--- src/rtl/ibm1620_timing_pkg.sv ---
// Shared timing constants and enums for the IBM 1620 core-memory cycle timer.
package ibm1620_timing_pkg;

    localparam int STEPS_DEF       = 20;
    localparam int RING_W_DEF      = STEPS_DEF / 2;
    localparam int READ_FIRST_DEF  = 0;
    localparam int READ_LAST_DEF   = 5;
    localparam int STROBE_STEP_DEF = 4;
    localparam int INH_FIRST_DEF   = 9;
    localparam int INH_LAST_DEF    = 16;
    localparam int WRITE_FIRST_DEF = 10;
    localparam int WRITE_LAST_DEF  = 15;

    typedef enum logic {
        ST_IDLE,
        ST_ACTIVE
    } state_e;

    // Coarse phase of a memory cycle, for debug display only.
    typedef enum logic [2:0] {
        PH_IDLE,
        PH_READ,
        PH_GAP,
        PH_WRITE,
        PH_TAIL
    } phase_e;

    function automatic phase_e phase_of(input logic active, input int step);
        if (!active)
            return PH_IDLE;
        if (step <= READ_LAST_DEF)
            return PH_READ;
        if (step < WRITE_FIRST_DEF)
            return PH_GAP;
        if (step <= WRITE_LAST_DEF)
            return PH_WRITE;
        return PH_TAIL;
    endfunction

endpackage

--- src/rtl/ibm1620_core_cycle_timer_step_window.sv ---
// Step-window decoder: gate is high while active and cnt lies in [FIRST..LAST].
module ibm1620_step_window
    import ibm1620_timing_pkg::*;
#(
    parameter int CW    = 5,
    parameter int FIRST = 0,
    parameter int LAST  = 0
) (
    input  logic [CW-1:0] cnt,
    input  logic          active,
    output logic          gate
);

    // Signed compare keeps FIRST=0 from becoming a constant-true unsigned test.
    assign gate = active && (int'(cnt) >= FIRST) && (int'(cnt) <= LAST);

endmodule

--- src/rtl/ibm1620_core_cycle_timer.sv ---
// IBM 1620 core-memory cycle timer: steps through one read/rewrite cycle per request.
//
//  state     | meaning
//  ----------+-----------------------------------------------------------
//  ST_IDLE   | no cycle in progress, cnt held at 0, all gates low
//  ST_ACTIVE | cycle running, cnt = current step, advances on step_en
//
// Every output except cycle_done is a flop loaded from the next-state decode,
// so outputs always line up with the step the counter currently holds.
// cycle_done needs the live step_en to mark only the qualified last clk.
module ibm1620_core_cycle_timer
    import ibm1620_timing_pkg::*;
#(
    parameter int STEPS       = STEPS_DEF,
    parameter int READ_FIRST  = READ_FIRST_DEF,
    parameter int READ_LAST   = READ_LAST_DEF,
    parameter int STROBE_STEP = STROBE_STEP_DEF,
    parameter int INH_FIRST   = INH_FIRST_DEF,
    parameter int INH_LAST    = INH_LAST_DEF,
    parameter int WRITE_FIRST = WRITE_FIRST_DEF,
    parameter int WRITE_LAST  = WRITE_LAST_DEF
) (
    input  logic               clk,
    input  logic               rst_n,
    input  logic               step_en,
    input  logic               cycle_req,
    output logic               busy,
    output logic [STEPS/2-1:0] t_ring,
    output logic               rd_drive,
    output logic               sense_strobe,
    output logic               inhibit_gate,
    output logic               wr_drive,
    output logic               cycle_done
);

    localparam int CW = $clog2(STEPS);
    localparam int RW = STEPS / 2;
    localparam logic [CW-1:0] LAST_CNT = CW'(STEPS - 1);

    // Parameter sanity: overlapping read/write drive would fight the X/Y lines.
    if ((STEPS < 8) || ((STEPS % 2) != 0)) begin : g_bad_steps
        $error("ibm1620_core_cycle_timer: STEPS must be even and >= 8");
    end
    if ((READ_FIRST <= WRITE_LAST) && (WRITE_FIRST <= READ_LAST)) begin : g_bad_overlap
        $error("ibm1620_core_cycle_timer: read and write drive windows overlap");
    end

    state_e          state_q, state_n;
    logic [CW-1:0]   cnt_q, cnt_n;
    logic            active_n;
    logic [RW-1:0]   ring_n;
    logic            rd_n, strobe_n, inh_n, wr_n, last_n;

    logic            busy_q, rd_q, strobe_q, inh_q, wr_q, last_q;
    logic [RW-1:0]   ring_q;

    // Next-state: start from idle, advance on step_en, wrap or retire on last step.
    always_comb begin
        state_n = state_q;
        cnt_n   = cnt_q;
        case (state_q)
            ST_IDLE: begin
                if (cycle_req && step_en) begin
                    state_n = ST_ACTIVE;
                    cnt_n   = '0;
                end
            end
            ST_ACTIVE: begin
                if (step_en) begin
                    if (cnt_q == LAST_CNT) begin
                        cnt_n   = '0;
                        state_n = cycle_req ? ST_ACTIVE : ST_IDLE;
                    end else begin
                        cnt_n = cnt_q + CW'(1);
                    end
                end
            end
            default: begin
                state_n = ST_IDLE;
                cnt_n   = '0;
            end
        endcase
    end

    assign active_n = (state_n == ST_ACTIVE);

    ibm1620_step_window #(.CW(CW), .FIRST(READ_FIRST), .LAST(READ_LAST)) u_win_read (
        .cnt    (cnt_n),
        .active (active_n),
        .gate   (rd_n)
    );

    ibm1620_step_window #(.CW(CW), .FIRST(STROBE_STEP), .LAST(STROBE_STEP)) u_win_strobe (
        .cnt    (cnt_n),
        .active (active_n),
        .gate   (strobe_n)
    );

    ibm1620_step_window #(.CW(CW), .FIRST(INH_FIRST), .LAST(INH_LAST)) u_win_inhibit (
        .cnt    (cnt_n),
        .active (active_n),
        .gate   (inh_n)
    );

    ibm1620_step_window #(.CW(CW), .FIRST(WRITE_FIRST), .LAST(WRITE_LAST)) u_win_write (
        .cnt    (cnt_n),
        .active (active_n),
        .gate   (wr_n)
    );

    // Ring position and last-step marker decoded from the next state.
    always_comb begin
        ring_n = '0;
        last_n = 1'b0;
        if (active_n) begin
            ring_n = RW'(1) << cnt_n[CW-1:1];
            last_n = (cnt_n == LAST_CNT);
        end
    end

    // State and output registers; synchronous active-low reset aborts any cycle.
    always_ff @(posedge clk) begin
        if (!rst_n) begin
            state_q  <= ST_IDLE;
            cnt_q    <= '0;
            busy_q   <= 1'b0;
            ring_q   <= '0;
            rd_q     <= 1'b0;
            strobe_q <= 1'b0;
            inh_q    <= 1'b0;
            wr_q     <= 1'b0;
            last_q   <= 1'b0;
        end else begin
            state_q  <= state_n;
            cnt_q    <= cnt_n;
            busy_q   <= active_n;
            ring_q   <= ring_n;
            rd_q     <= rd_n;
            strobe_q <= strobe_n;
            inh_q    <= inh_n;
            wr_q     <= wr_n;
            last_q   <= last_n;
        end
    end

    assign busy         = busy_q;
    assign t_ring       = ring_q;
    assign rd_drive     = rd_q;
    assign sense_strobe = strobe_q;
    assign inhibit_gate = inh_q;
    assign wr_drive     = wr_q;
    assign cycle_done   = last_q & step_en;

endmodule

--- config.mk ---
export PLATFORM = asap7
export DESIGN_NAME = ibm1620_core_cycle_timer
export DESIGN_NICKNAME = d
export VERILOG_FILES = /design/src/rtl/ibm1620_timing_pkg.sv /design/src/rtl/ibm1620_core_cycle_timer_step_window.sv /design/src/rtl/ibm1620_core_cycle_timer.sv
export SDC_FILE = /design/constraint.sdc
export NUM_CORES = 1
export LEC_CHECK = 0
export BUFFER_PORTS_ARGS = -buffer_cell BUFx2_ASAP7_75t_R
export CORE_MARGIN = 1.5
export CORE_UTILIZATION = 40
export CORNER = WC
export CTS_CLUSTER_DIAMETER = 5
export DETAILED_ROUTE_END_ITERATION = 8
export PLACE_DENSITY_LB_ADDON = 0.25
export SYNTH_ARGS = -nofsm -noshare
export SYNTH_HDL_FRONTEND = slang
export SYNTH_SLANG_ARGS = --single-unit
--- constraint.sdc ---
# times in ps, capacitances in fF
create_clock -name clk -period 595 [get_ports clk]
set_input_delay 59.5 -clock clk [delete_from_list [all_inputs] [get_ports clk]]
set_output_delay 59.5 -clock clk [all_outputs]
set_load 2 [all_outputs]
# Word level (Yosys, flattened, before mapping)
# Index checks and enable logic that the tools add are counted.
[totals]
n_memories = 0
latch_bits = 0
in_bits = 4
out_inout_bits = 16
romBits = 0
word_cells = 39
register_bits = 21
ram_bits = 0
[classes]
mux = 9
addsub = 1
n_reduce_logical = 9
shift = 1
n_lt_le_gt_ge = 7
div = 0
bitwise_logic = 2
n_mul = 0
n_eq_ne = 2
[ops]
columns = ["op", "count"]
rows = [
  ["5-bit 2-to-1 mux", 3],
  ["5-bit equality test (second input constant)", 2],
  ["5-bit by 4-bit greater-or-equal comparator with 1-bit output (second input constant)", 2],
  ["5-bit by 3-bit less-or-equal comparator with 1-bit output (second input constant)", 2],
  ["5-bit one-hot mux with 2 select lines", 1],
  ["1-bit by 4-bit << shifter with 10-bit output (first input constant)", 1],
  ["1-bit logical AND", 8],
  ["5-bit by 1-bit adder with 5-bit output (second input constant)", 1],
  ["5-bit by 3-bit greater-or-equal comparator with 1-bit output (second input constant)", 1],
  ["5-bit by 4-bit less-or-equal comparator with 1-bit output (second input constant)", 1],
  ["5-bit less-or-equal comparator (second input constant)", 1],
  ["1-bit 2-to-1 mux", 4],
  ["1-bit one-hot mux with 2 select lines", 1],
  ["2-bit AND reduction", 1],
  ["1-bit bitwise AND", 1],
  ["1-bit inverter", 1],
]

# Longest topological paths before layout
# Gate-level depths: netlist of run 1.
[depth]
ltp_word = 7
depth_mapped = 8
mapped_depth_nobuf = 5

# Cells and area by module
# Synthesis of run 1 repeated with hierarchy kept, for this count alone.
[hier_totals]
hier_cells = 125
hier_area_um2 = 16.140
[by_module_without_submodules]
columns = ["mod", "instances", "area_per_inst_um2", "seq_area_each_um2", "cells_each"]
rows = [
  ["ibm1620_core_cycle_timer", 1, 14.624, 6.124, 111],
  ["ibm1620_step_window (u_win_inhibit)", 1, 0.481, 0.000, 5],
  ["ibm1620_step_window (u_win_strobe)", 1, 0.467, 0.000, 4],
  ["ibm1620_step_window (u_win_read)", 1, 0.321, 0.000, 2],
  ["ibm1620_step_window (u_win_write)", 1, 0.248, 0.000, 3],
]

# Least setup slack after synthesis of run 1
# OpenSTA, ideal clock, no wires.
[synth_timing]
kind = "register -> register"
startpoint = "register cnt_q[3]"
endpoint = "register inh_q, in the netlist inhibit_gate"
synth_period_minus_slack_ps = 432.4
stages_incl_launch_ff = 9
setup_slack_ps = 162.6
required_ps = 586.8
n_path_buf = 3
t_arrival_ps = 424.2
setup_ps = 8.2
path_cell_list = "DFFHQNx1 BUFx12f XOR2x1 OR4x1 AO32x1 BUFx6f OA211x2 AO32x1 BUFx3"
[synth_via]
elab_chain_len = 7
elab_cells_between_ends = 13
cone_classes = "add/sub (1); order compare (2); eq/ne (1); mux (7); reduce/logical (2)"
[synth_rtl]
columns = ["element", "line_no", "text"]
rows = [
  ["start: declaration", "ibm1620_core_cycle_timer.sv:49", "logic [CW-1:0] cnt_q, cnt_n;"],
  ["start signal: assignment", "ibm1620_core_cycle_timer.sv:135", "cnt_q <= cnt_n;"],
  ["5-bit by 1-bit adder with 5-bit output or 5-bit equality test (tied branches)", "ibm1620_core_cycle_timer.sv:74, ibm1620_core_cycle_timer.sv:70", ""],
  ["5-bit 2-to-1 mux", "ibm1620_core_cycle_timer.sv:70", "if (cnt_q == LAST_CNT) begin"],
  ["5-bit 2-to-1 mux", "ibm1620_core_cycle_timer.sv:69", "if (step_en) begin"],
  ["5-bit one-hot mux with 2 select lines", "ibm1620_core_cycle_timer.sv:61", "case (state_q)"],
  ["5-bit by 4-bit greater-or-equal comparator with 1-bit output", "ibm1620_core_cycle_timer_step_window.sv:15", "assign gate = active && (int'(cnt) >= FIRST) && (int'(cnt) <= LAST);"],
  ["1-bit logical AND", "ibm1620_core_cycle_timer_step_window.sv:15", ""],
  ["1-bit logical AND *", "ibm1620_core_cycle_timer_step_window.sv:15", ""],
  ["end signal: assignment", "ibm1620_core_cycle_timer.sv:140", "inh_q <= inh_n;"],
  ["end: declaration", "ibm1620_core_cycle_timer.sv:54", "logic busy_q, rd_q, strobe_q, inh_q, wr_q, last_q;"],
]
# Every way passes the cells marked *; elsewhere a longest branch is shown, timed or not.
# A chain may end at the register's enable or synchronous reset.

==> flow_metrics.py, run 1 <==
metrics = {
    "detailed_routing": {
        "ant_nets": 0,
        "vias": 1055,
        "first_pass_iters": 2,
        "wl_per_cell_um": 1.45,
        "drt-vias-per-instance": 5.61,
        "wl_um": 273,
        "drtIter0Drc": 21,
        "drc": 0,
    },
    "logic_synthesis": {
        "synth_cells": 127,
        "ys_types": 32,
        "yosysWarnings": 1,
        "ys_seq_area_frac": 0.375,
        "async_flop_share": 0,
        "netlist_area_um2": 16.3,
        "ys_ff_latch": 21,
        "yosysTopAreaCell": "DFFHQNx1",
        "yosysTopAreaCellShare": 0.375,
        "ys.flop_type": "DFFHQNx1",
        "syn-num-nets": 131,
        "avgSynthCellArea_um2": 0.128,
        "synth_area_leaders": "DFFHQNx1, AND2x2, INVx1",
    },
    "clock_tree": {
        "path_clk_slew_ps": 52,
        "clock_sinks": 21,
        "ctsHoldBuffers": 0,
        "cts_buffers": 3,
        "post_cts.repair.setup_buffers": 0,
        "htree_levels": 1,
        "cts_root_buffer": "BUFx2",
        "cts_resized": 0,
        "clk_latency_ps": 68,
        "cts_tree": "done",
        "cts.path.max_buffers": 2,
    },
    "die": {
        "io_pins": 20,
        "core_area_um2": 39.6,
        "die_area_um2": 88.1,
        "die_h_um": 9.39,
        "row_count": 23,
        "start_util": 0.412,
        "die_w_um": 9.39,
    },
    "power": {
        "p_leak_nw": 230,
        "power.density_mw_per_mm2": 2920,
        "peakVddDrop_mv": 1.13,
    },
    "setup_path": {
        "critPathMaxFanout": 10,
        "critPathRequiredTime_ps": 664,
        "setup.worst_path.end_class": "register",
        "critPathKind": "register to register",
        "cp_num_buf_inv": 0,
        "crit_chain": "AND3x1 -> AO21x1 -> AOI221x1 -> OR4x2 -> AO32x1",
        "r2r-start": "busy",
        "crit_path_top_delay_cell": "DFFHQNx1",
        "crit_start": "busy",
        "cp_data_arrival_time_ps": 527,
        "start_kind": "register",
        "max_stage_delay_ps": 147,
        "path_delay_family": "simple AND/OR/NAND/NOR gates",
    },
    "finish": {
        "syn_to_final_growth_pct": 12.5,
        "stdcell_area_um2": 18.4,
        "fin_util": 0.464,
        "layout_commonest_cell": "BUFx2",
        "drive_above_1_share": 0.338,
        "diodes": 0,
        "num-nets-final": 147,
        "final_cell_mix": "BUFx2, INVx1, DFFHQNx1",
    },
    "timing": {
        "fin_tns_setup_ps": 0,
        "final.min_clock_period_ps": 459,
        "rsz0062_at_grt": "false",
        "fmax_mhz": 2180,
        "slew_headroom": 0.537,
        "tightest_slew_ps": 148,
        "setup_viol": 0,
        "final.setup_skew_ps": 6.12,
        "final_min_period_over_clock_period": 0.771,
        "finalHoldViolations": 0,
        "final-max-slew-violation-count": 0,
    },
    "global_route": {
        "grt_pass1_vias": 1030,
        "grt_max_degree": 13,
        "grt.overflow.total": 0,
        "grt_pass1_wl_um": 464,
        "track_usage": 0.0400,
    },
    "hold_path": {
        "holdCritStartpoint": "rst_n",
        "hold_class": "input port to register",
    },
    "placement": {
        "dp_hpwl_um": 217,
        "io_buffer_count": 19,
        "gp_congestion": 0.475,
        "post_dp_cell_area_um2": 18.1,
    },
    "flow_run": {
        "cap_violations": 0,
    },
    "status": {
        "status": "finished, final reports clean",
    },
}
[synthesized netlist by cell type, types with 2 or more instances]
master and instances:
OR3x1 4, AND3x1 5, AO32x1 2, DFFHQNx1 21, NOR2x1 9, OAI21x1 5
AOI221x1 2, AND2x2 14, BUFx2 3, NOR3x1 3, AO21x1 3, INVx1 21
AND4x1 2, BUFx6f 2, AO221x1 2, OR4x1 2, OR5x1 2, AND4x2 2
NAND2x1 5, OR2x2 2, AOI211x1 2, OA21x2 3, AOI21x1 2
[cell families after synthesis]
kind of cell	synth area share
AOI/OAI and AO/OA	0.185
and+or+nand+nor	0.307
xor gates and xnor gates	0.0107
buffers and inverters	0.122
DFF	0.375
[metal layers]
| metal | vias up | GRT usage | wire length [µm] |
|---|---|---|---|
| M3 | 42 | 0.0748 | 124 |
| M2 | 553 | 0.0910 | 122 |
| M1 | 453 | - | - |
| M7 | - | 0 | 0 |
| M5 | 0 | 0.0153 | 9 |
| M4 | 7 | 0.0139 | 17 |
| M6 | 0 | 0 | 0 |
[flip-flops by register name (all words and copies together) (netlist names)]
| name | cells |
|---|---|
| busy | 1 |
| sense_strobe | 1 |
| inhibit_gate | 1 |
| last_q | 1 |
| wr_drive | 1 |
| rd_drive | 1 |
| t_ring | 10 |
| cnt_q | 5 |
[worst reg2reg max path, stage by stage (launching register included)]
cell,delay (ps)
DFFHQNx1,147
AND3x1,79
AO21x1,38
AOI221x1,59
OR4x2,88
AO32x1,48
[worst paths after layout]
check        slack (ps)  cells past startpoint           end
max                 136                      5  inhibit_gate
min                  27                      2      cnt_q[1]
max reg2reg         136                      5  inhibit_gate
min reg2reg         150                      1      cnt_q[4]
[stage by stage]
| stage | hold WS, ps | cells | setup slack [ps] | power, mW |
|---|---|---|---|---|
| after floorplan | 70.4 | 127 | 163 | 0.0395 |
| after global placement | 110 | 184 | 148 | 0.0404 |
| after detailed placement | 111 | 184 | 140 | 0.0405 |
| after CTS | 25.5 | 188 | 134 | 0.0540 |
| after global routing | 22.9 | 188 | 124 | 0.0555 |
| final | 26.9 | 188 | 136 | 0.0536 |
[cell type report]
class / count / area [µm²]
multi-input cells: 76 / 8.19
well taps: 46 / 1.34
fillers: 211 / 21.2
flip-flops and latches: 21 / 6.12
repair buffers: 19 / 1.39
inverters: 22 / 1.02
clock buffers: 4 / 0.292
[power breakdown]
group	switching, mW	internal (mW)
sequential	0.000556	0.0331
clock	0.00927	0.00533
combinational	0.00312	0.00201
total	0.0129	0.0404
(Power assumes the default switching activity.)
==> run 2, diff against run 1 <==
- ABC_AREA: default -> 1
- clock period: 595 -> 380 ps (I/O delays scaled with it)
==> flow_metrics.py, run 2 <==
metrics = {
    "logic_synthesis": {
        "async_flop_share": 0,
        "synth.most_common_cell": "INVx1",
        "yosys-top-cells-count": "INVx1, DFFHQNx1, NOR2x1, AOI21x1, NAND2x2",
        "avgSynthCellArea_um2": 0.129,
        "yosysWarnings": 1,
        "ys_seq_area_frac": 0.402,
        "synth_cells": 118,
        "synth_area_leaders": "DFFHQNx1, NOR2x1, INVx1",
        "ys.flop_type": "DFFHQNx1",
        "syn-num-nets": 122,
        "ys_types": 21,
        "yosysTopAreaCell": "DFFHQNx1",
        "ys_ff_latch": 21,
        "yosysTopAreaCellShare": 0.402,
        "netlist_area_um2": 15.2,
    },
    "global_route": {
        "grt_max_degree": 13,
        "grt_pass1_wl_um": 399,
        "grt_pass1_vias": 942,
        "track_usage": 0.0359,
        "grt.overflow.total": 0,
    },
    "setup_path": {
        "path_delay_family": "simple AND/OR/NAND/NOR gates",
        "setup.worst_path.end_class": "register",
        "crit_path_top_delay_cell": "DFFHQNx1",
        "start_kind": "register",
        "cp_data_arrival_time_ps": 415,
        "critPathKind": "register to register",
        "crit_chain": "INVx4 -> NAND3x1 -> OAI21x1 -> NAND2x2 -> NOR2x2 -> AOI21x1 -> NOR2x1",
        "r2r_slack_ps": 11,
        "critPathRequiredTime_ps": 427,
        "cp_num_buf_inv": 1,
        "max_stage_delay_ps": 107,
        "critPathMaxFanout": 7,
    },
    "finish": {
        "layout_commonest_cell": "BUFx2",
        "final_cells": 192,
        "diodes": 0,
        "largest_reg_flops": 10,
        "stdcell_area_um2": 18.8,
        "final_cell_mix": "BUFx2, INVx1, DFFHQNx1",
        "drive_above_1_share": 0.385,
        "syn_to_final_growth_pct": 23.7,
        "num-nets-final": 153,
    },
    "timing": {
        "final.min_clock_period_ps": 369,
        "final-max-slew-violation-count": 0,
        "rsz0062_at_grt": "true",
        "setup_viol": 0,
        "final.setup_skew_ps": 8.32,
        "final_min_period_over_clock_period": 0.970,
        "layout_setup_ws_ps": 11.4,
        "finalHoldViolations": 0,
        "slew_headroom": 0.638,
        "fin_tns_setup_ps": 0,
        "tightest_slew_ps": 116,
        "fmax_mhz": 2710,
    },
    "die": {
        "die_area_um2": 84.1,
        "row_count": 22,
        "die_h_um": 9.17,
        "io_pins": 20,
        "die_w_um": 9.17,
        "core_area_um2": 36.6,
        "start_util": 0.416,
    },
    "detailed_routing": {
        "drt-vias-per-instance": 4.90,
        "vias": 940,
        "ant_nets": 0,
        "drtIter0Drc": 45,
        "first_pass_iters": 2,
        "drc": 0,
        "wl_per_cell_um": 1.19,
        "wl_um": 229,
    },
    "clock_tree": {
        "cts.path.max_buffers": 2,
        "clk_latency_ps": 70,
        "ctsHoldBuffers": 0,
        "path_clk_slew_ps": 57,
        "cts_buffers": 3,
        "clock_sinks": 21,
        "htree_levels": 1,
        "cts_tree": "done",
        "cts_root_buffer": "BUFx2",
    },
    "power": {
        "power_mw": 0.0915,
        "power.density_mw_per_mm2": 4860,
        "p_leak_nw": 239,
        "peakVddDrop_mv": 2.12,
    },
    "placement": {
        "post_dp_cell_area_um2": 18.0,
        "place_inst": 184,
        "gp_congestion": 0.457,
        "io_buffer_count": 19,
        "place_ws_ps": 6.54,
        "dp_hpwl_um": 198,
    },
    "hold_path": {
        "hold_class": "input port to register",
    },
    "flow_run": {
        "cap_violations": 0,
    },
    "status": {
        "status": "finished, final reports clean",
    },
}
## run 2: cell types whose count changed in the layout (fill, tap and decap cells not counted), sizes merged, moves of 3 or more
cell,change
AND2,-8
AOI21,+5
BUF,+8
INV,+6
NAND2,+5
NAND3,+5
NOR2,+10
OR3,-4
OR4,-3
## run 2: metrics by stage
stage | utilization | hold WS (ps)
detailed placement | 0.493 | 89.8
global route | 0.515 | 0.611
global placement | 0.493 | 89.9
floorplan | - | 51.8
CTS | 0.505 | 1.70
finish | 0.515 | 3.37
## run 2: power breakdown
group	internal [mW]	leakage, nW	switching, mW	total (mW)
registers	0.0518	53.6	0.000416	0.0523
logic	0.00315	179	0.00584	0.00916
clock network	0.0150	7.07	0.0150	0.0300
total	0.0700	239	0.0213	0.0915
## run 2: worst min-delay path, delay by kind of cell
family,cells,cell delay [ps]
and+or+nand+nor,2,36
buffers and inverters,1,30
## run 2: final cells by class
type                            instances  area (µm²)
Fill cell                             198        17.7
Multi-Input combinational cell         68        7.67
Tap cell                               44        1.28
Sequential cell                        21        6.12
Timing Repair Buffer                   27        1.97
Inverter                               28        1.36
Clock buffer                            4       0.423
## run 2: logic make-up after synthesis
logic type	after synthesis	synth area share
simple gates	52	0.383
buf+inv	29	0.0977
compound gates	16	0.117
flops	21	0.402
## run 2: timing repair
item	CTS	global route
endpoints found under the setup margin	0	8
resized for setup	0	2
setup buffers	0	4
hold endpoints to repair	0	0
## run 2: worst paths after layout
kind                            startpoint            to  cells after the start
worst min register to register    cnt_q[3]      cnt_q[4]                      3
worst max register to register        busy  inhibit_gate                      7
worst min-delay path                 rst_n  sense_strobe                      3
worst max-delay path                  busy  inhibit_gate                      7
## run 2: routing by layer
| metal | wire length, µm | share of wire | vias up | global-route usage |
|---|---|---|---|---|
| M2 | 88 | 0.38 | 472 | 0.0713 |
| M4 | 13 | 0.057 | 13 | 0.0181 |
| M6 | 0 | 0 | 0 | 0 |
| M7 | 0 | 0 | - | 0 |
| M1 | - | - | 418 | - |
| M5 | 8 | 0.035 | 0 | 0.0104 |
| M3 | 119 | 0.52 | 37 | 0.0739 |
==> run 3, diff against run 2 <==
- clock period: 380 -> 313 ps (I/O delays scaled with it)
==> flow_metrics.py, run 3 (synthesis results as in run 2) <==
metrics = {
    "status": {
        "status": "finished with violations",
        "violations": "setup timing",
    },
    "flow_run": {
        "cap_violations": 0,
    },
    "global_route": {
        "grt_pass1_wl_um": 446,
        "grt_max_degree": 14,
        "track_usage": 0.0412,
        "grt_pass1_vias": 1043,
        "grt.overflow.total": 0,
    },
    "detailed_routing": {
        "drc": 0,
        "ant_nets": 0,
        "wl_m3_um": 136,
        "first_pass_iters": 2,
        "drt-vias-per-instance": 4.87,
        "drt-m2-wl_um": 96,
        "drtIter0Drc": 13,
        "vias": 1048,
        "dr_wl_m4_um": 19,
        "wl_per_cell_um": 1.23,
        "wl_um": 264,
    },
    "timing": {
        "final.min_clock_period_ps": 368,
        "rsz0062_at_grt": "true",
        "final_min_period_over_clock_period": 1.18,
        "fmax_mhz": 2720,
        "tightest_slew_ps": 88.9,
        "finalHoldViolations": 0,
        "setup_viol": 20,
        "layout_setup_ws_ps": -54.9,
        "final.setup_skew_ps": 8.30,
        "slew_headroom": 0.722,
        "final-max-slew-violation-count": 0,
    },
    "die": {
        "die_w_um": 9.17,
        "row_count": 22,
        "die_h_um": 9.17,
        "core_area_um2": 36.6,
        "start_util": 0.416,
        "die_area_um2": 84.1,
        "io_pins": 20,
    },
    "clock_tree": {
        "cts_buffers": 3,
        "cts_tree": "done",
        "cts_root_buffer": "BUFx2",
        "htree_levels": 1,
        "clk_latency_ps": 73,
        "path_clk_slew_ps": 62,
        "clock_sinks": 21,
        "cts.path.max_buffers": 2,
    },
    "setup_path": {
        "start_kind": "register",
        "setup.worst_path.end_class": "register",
        "critPathRequiredTime_ps": 366,
        "critPathKind": "register to register",
        "cp_data_arrival_time_ps": 421,
        "critPathMaxFanout": 4,
    },
    "power": {
        "netSwitchingFraction": 0.223,
        "p_leak_nw": 316,
        "peakVddDrop_mv": 2.29,
        "combPwrFrac": 0.114,
        "p_sw_mw": 0.0294,
        "p_clk_frac": 0.404,
        "power.density_mw_per_mm2": 5990,
        "p_seq_frac": 0.482,
        "intPower_mw": 0.102,
    },
    "finish": {
        "fillers": 187,
        "layout_commonest_cell": "BUFx2",
        "final_cells": 215,
        "diodes": 0,
        "largest_reg_flops": 10,
        "drive_above_1_share": 0.520,
        "syn_to_final_growth_pct": 44.7,
        "final_cell_mix": "BUFx2, DFFHQNx1, INVx1",
        "stdcell_area_um2": 22.0,
        "num-nets-final": 176,
    },
    "placement": {
        "post_dp_cell_area_um2": 19.5,
        "place_inst": 203,
        "gp_congestion": 0.463,
        "io_buffer_count": 19,
        "dp_hpwl_um": 215,
    },
    "hold_path": {
        "hold_class": "input port to register",
    },
}
-- run 3: changes by cell type in the layout (fill, tap and decap cells not counted), moves of 2 or more --
cell	before	now
BUFx6f	0	5
BUFx2	30	38
BUFx3	0	10
NOR2x2	3	5
NAND3x1	5	2
NOR2x1	16	14
NAND3x2	0	3
-- run 3: layout make-up --
| type | instances | area (µm²) | area share |
|---|---|---|---|
| Tap cell | 44 | 1.28 | 0.0582 |
| Multi-Input combinational cell | 68 | 8.44 | 0.383 |
| Clock buffer | 4 | 0.656 | 0.0298 |
| Timing Repair Buffer | 50 | 4.16 | 0.189 |
| Sequential cell | 21 | 6.12 | 0.278 |
| Inverter | 28 | 1.37 | 0.0622 |
-- run 3: path summary, 6_finish.rpt --
kind,startpoint,endpoint,slack (ps),cells after the start
worst min-delay path,rst_n,cnt_q[3],18,3
worst max-delay path,cnt_q[1],t_ring[3],-55,6
worst max register to register,cnt_q[1],t_ring[3],-55,6
worst min register to register,busy,wr_drive,173,5
-- run 3: metal layers --
layer	share of wire	vias to the layer above	global-route usage
M7	0	-	0
M1	-	460	-
M2	0.36	527	0.0789
M4	0.072	17	0.0157
M6	0	0	0
M5	0.045	0	0.0182
M3	0.52	44	0.0866
-- run 3: through the flow --
| step | utilization | hold WS, ps | power, mW | worst slack (ps) | TNS, ps |
|---|---|---|---|---|---|
| floorplan | - | 45.1 | 0.0749 | -65.5 | -726 |
| global placement | 0.534 | 82.8 | 0.0790 | -51.4 | -584 |
| detailed placement | 0.534 | 83.3 | 0.0791 | -54.2 | -674 |
| CTS | 0.588 | 16.2 | 0.131 | -54.5 | -772 |
| global route | 0.602 | 12.6 | 0.135 | -68.0 | -1092 |
| finish | 0.602 | 18.0 | 0.132 | -54.9 | -784 |
-- run 3: critical path, stage by stage (launching register included) --
cell	delay, ps
DFFHQNx1	102
NOR2x2	41
NAND3x2	40
OAI21x1	45
BUFx3	41
NOR2x1	29
AND4x1	51
-- run 3: power groups by stage --
stage	Clock [mW]	Sequential [mW]	Combinational (mW)
2_1_floorplan	0	0.0664	0.00848
3_3_place_gp	0	0.0662	0.0128
3_5_place_dp	0	0.0662	0.0129
4_1_cts	0.0534	0.0636	0.0143
5_1_grt	0.0556	0.0637	0.0158
6_report	0.0532	0.0635	0.0151
-- run 3: repair_timing --
action,in CTS,in global routing
hold buffers,1,0
endpoints found under the hold margin,2,0
gates cloned,0,0
resized for setup,13,12
setup buffers,7,1
setup endpoints to repair,19,22
pin swaps,11,13
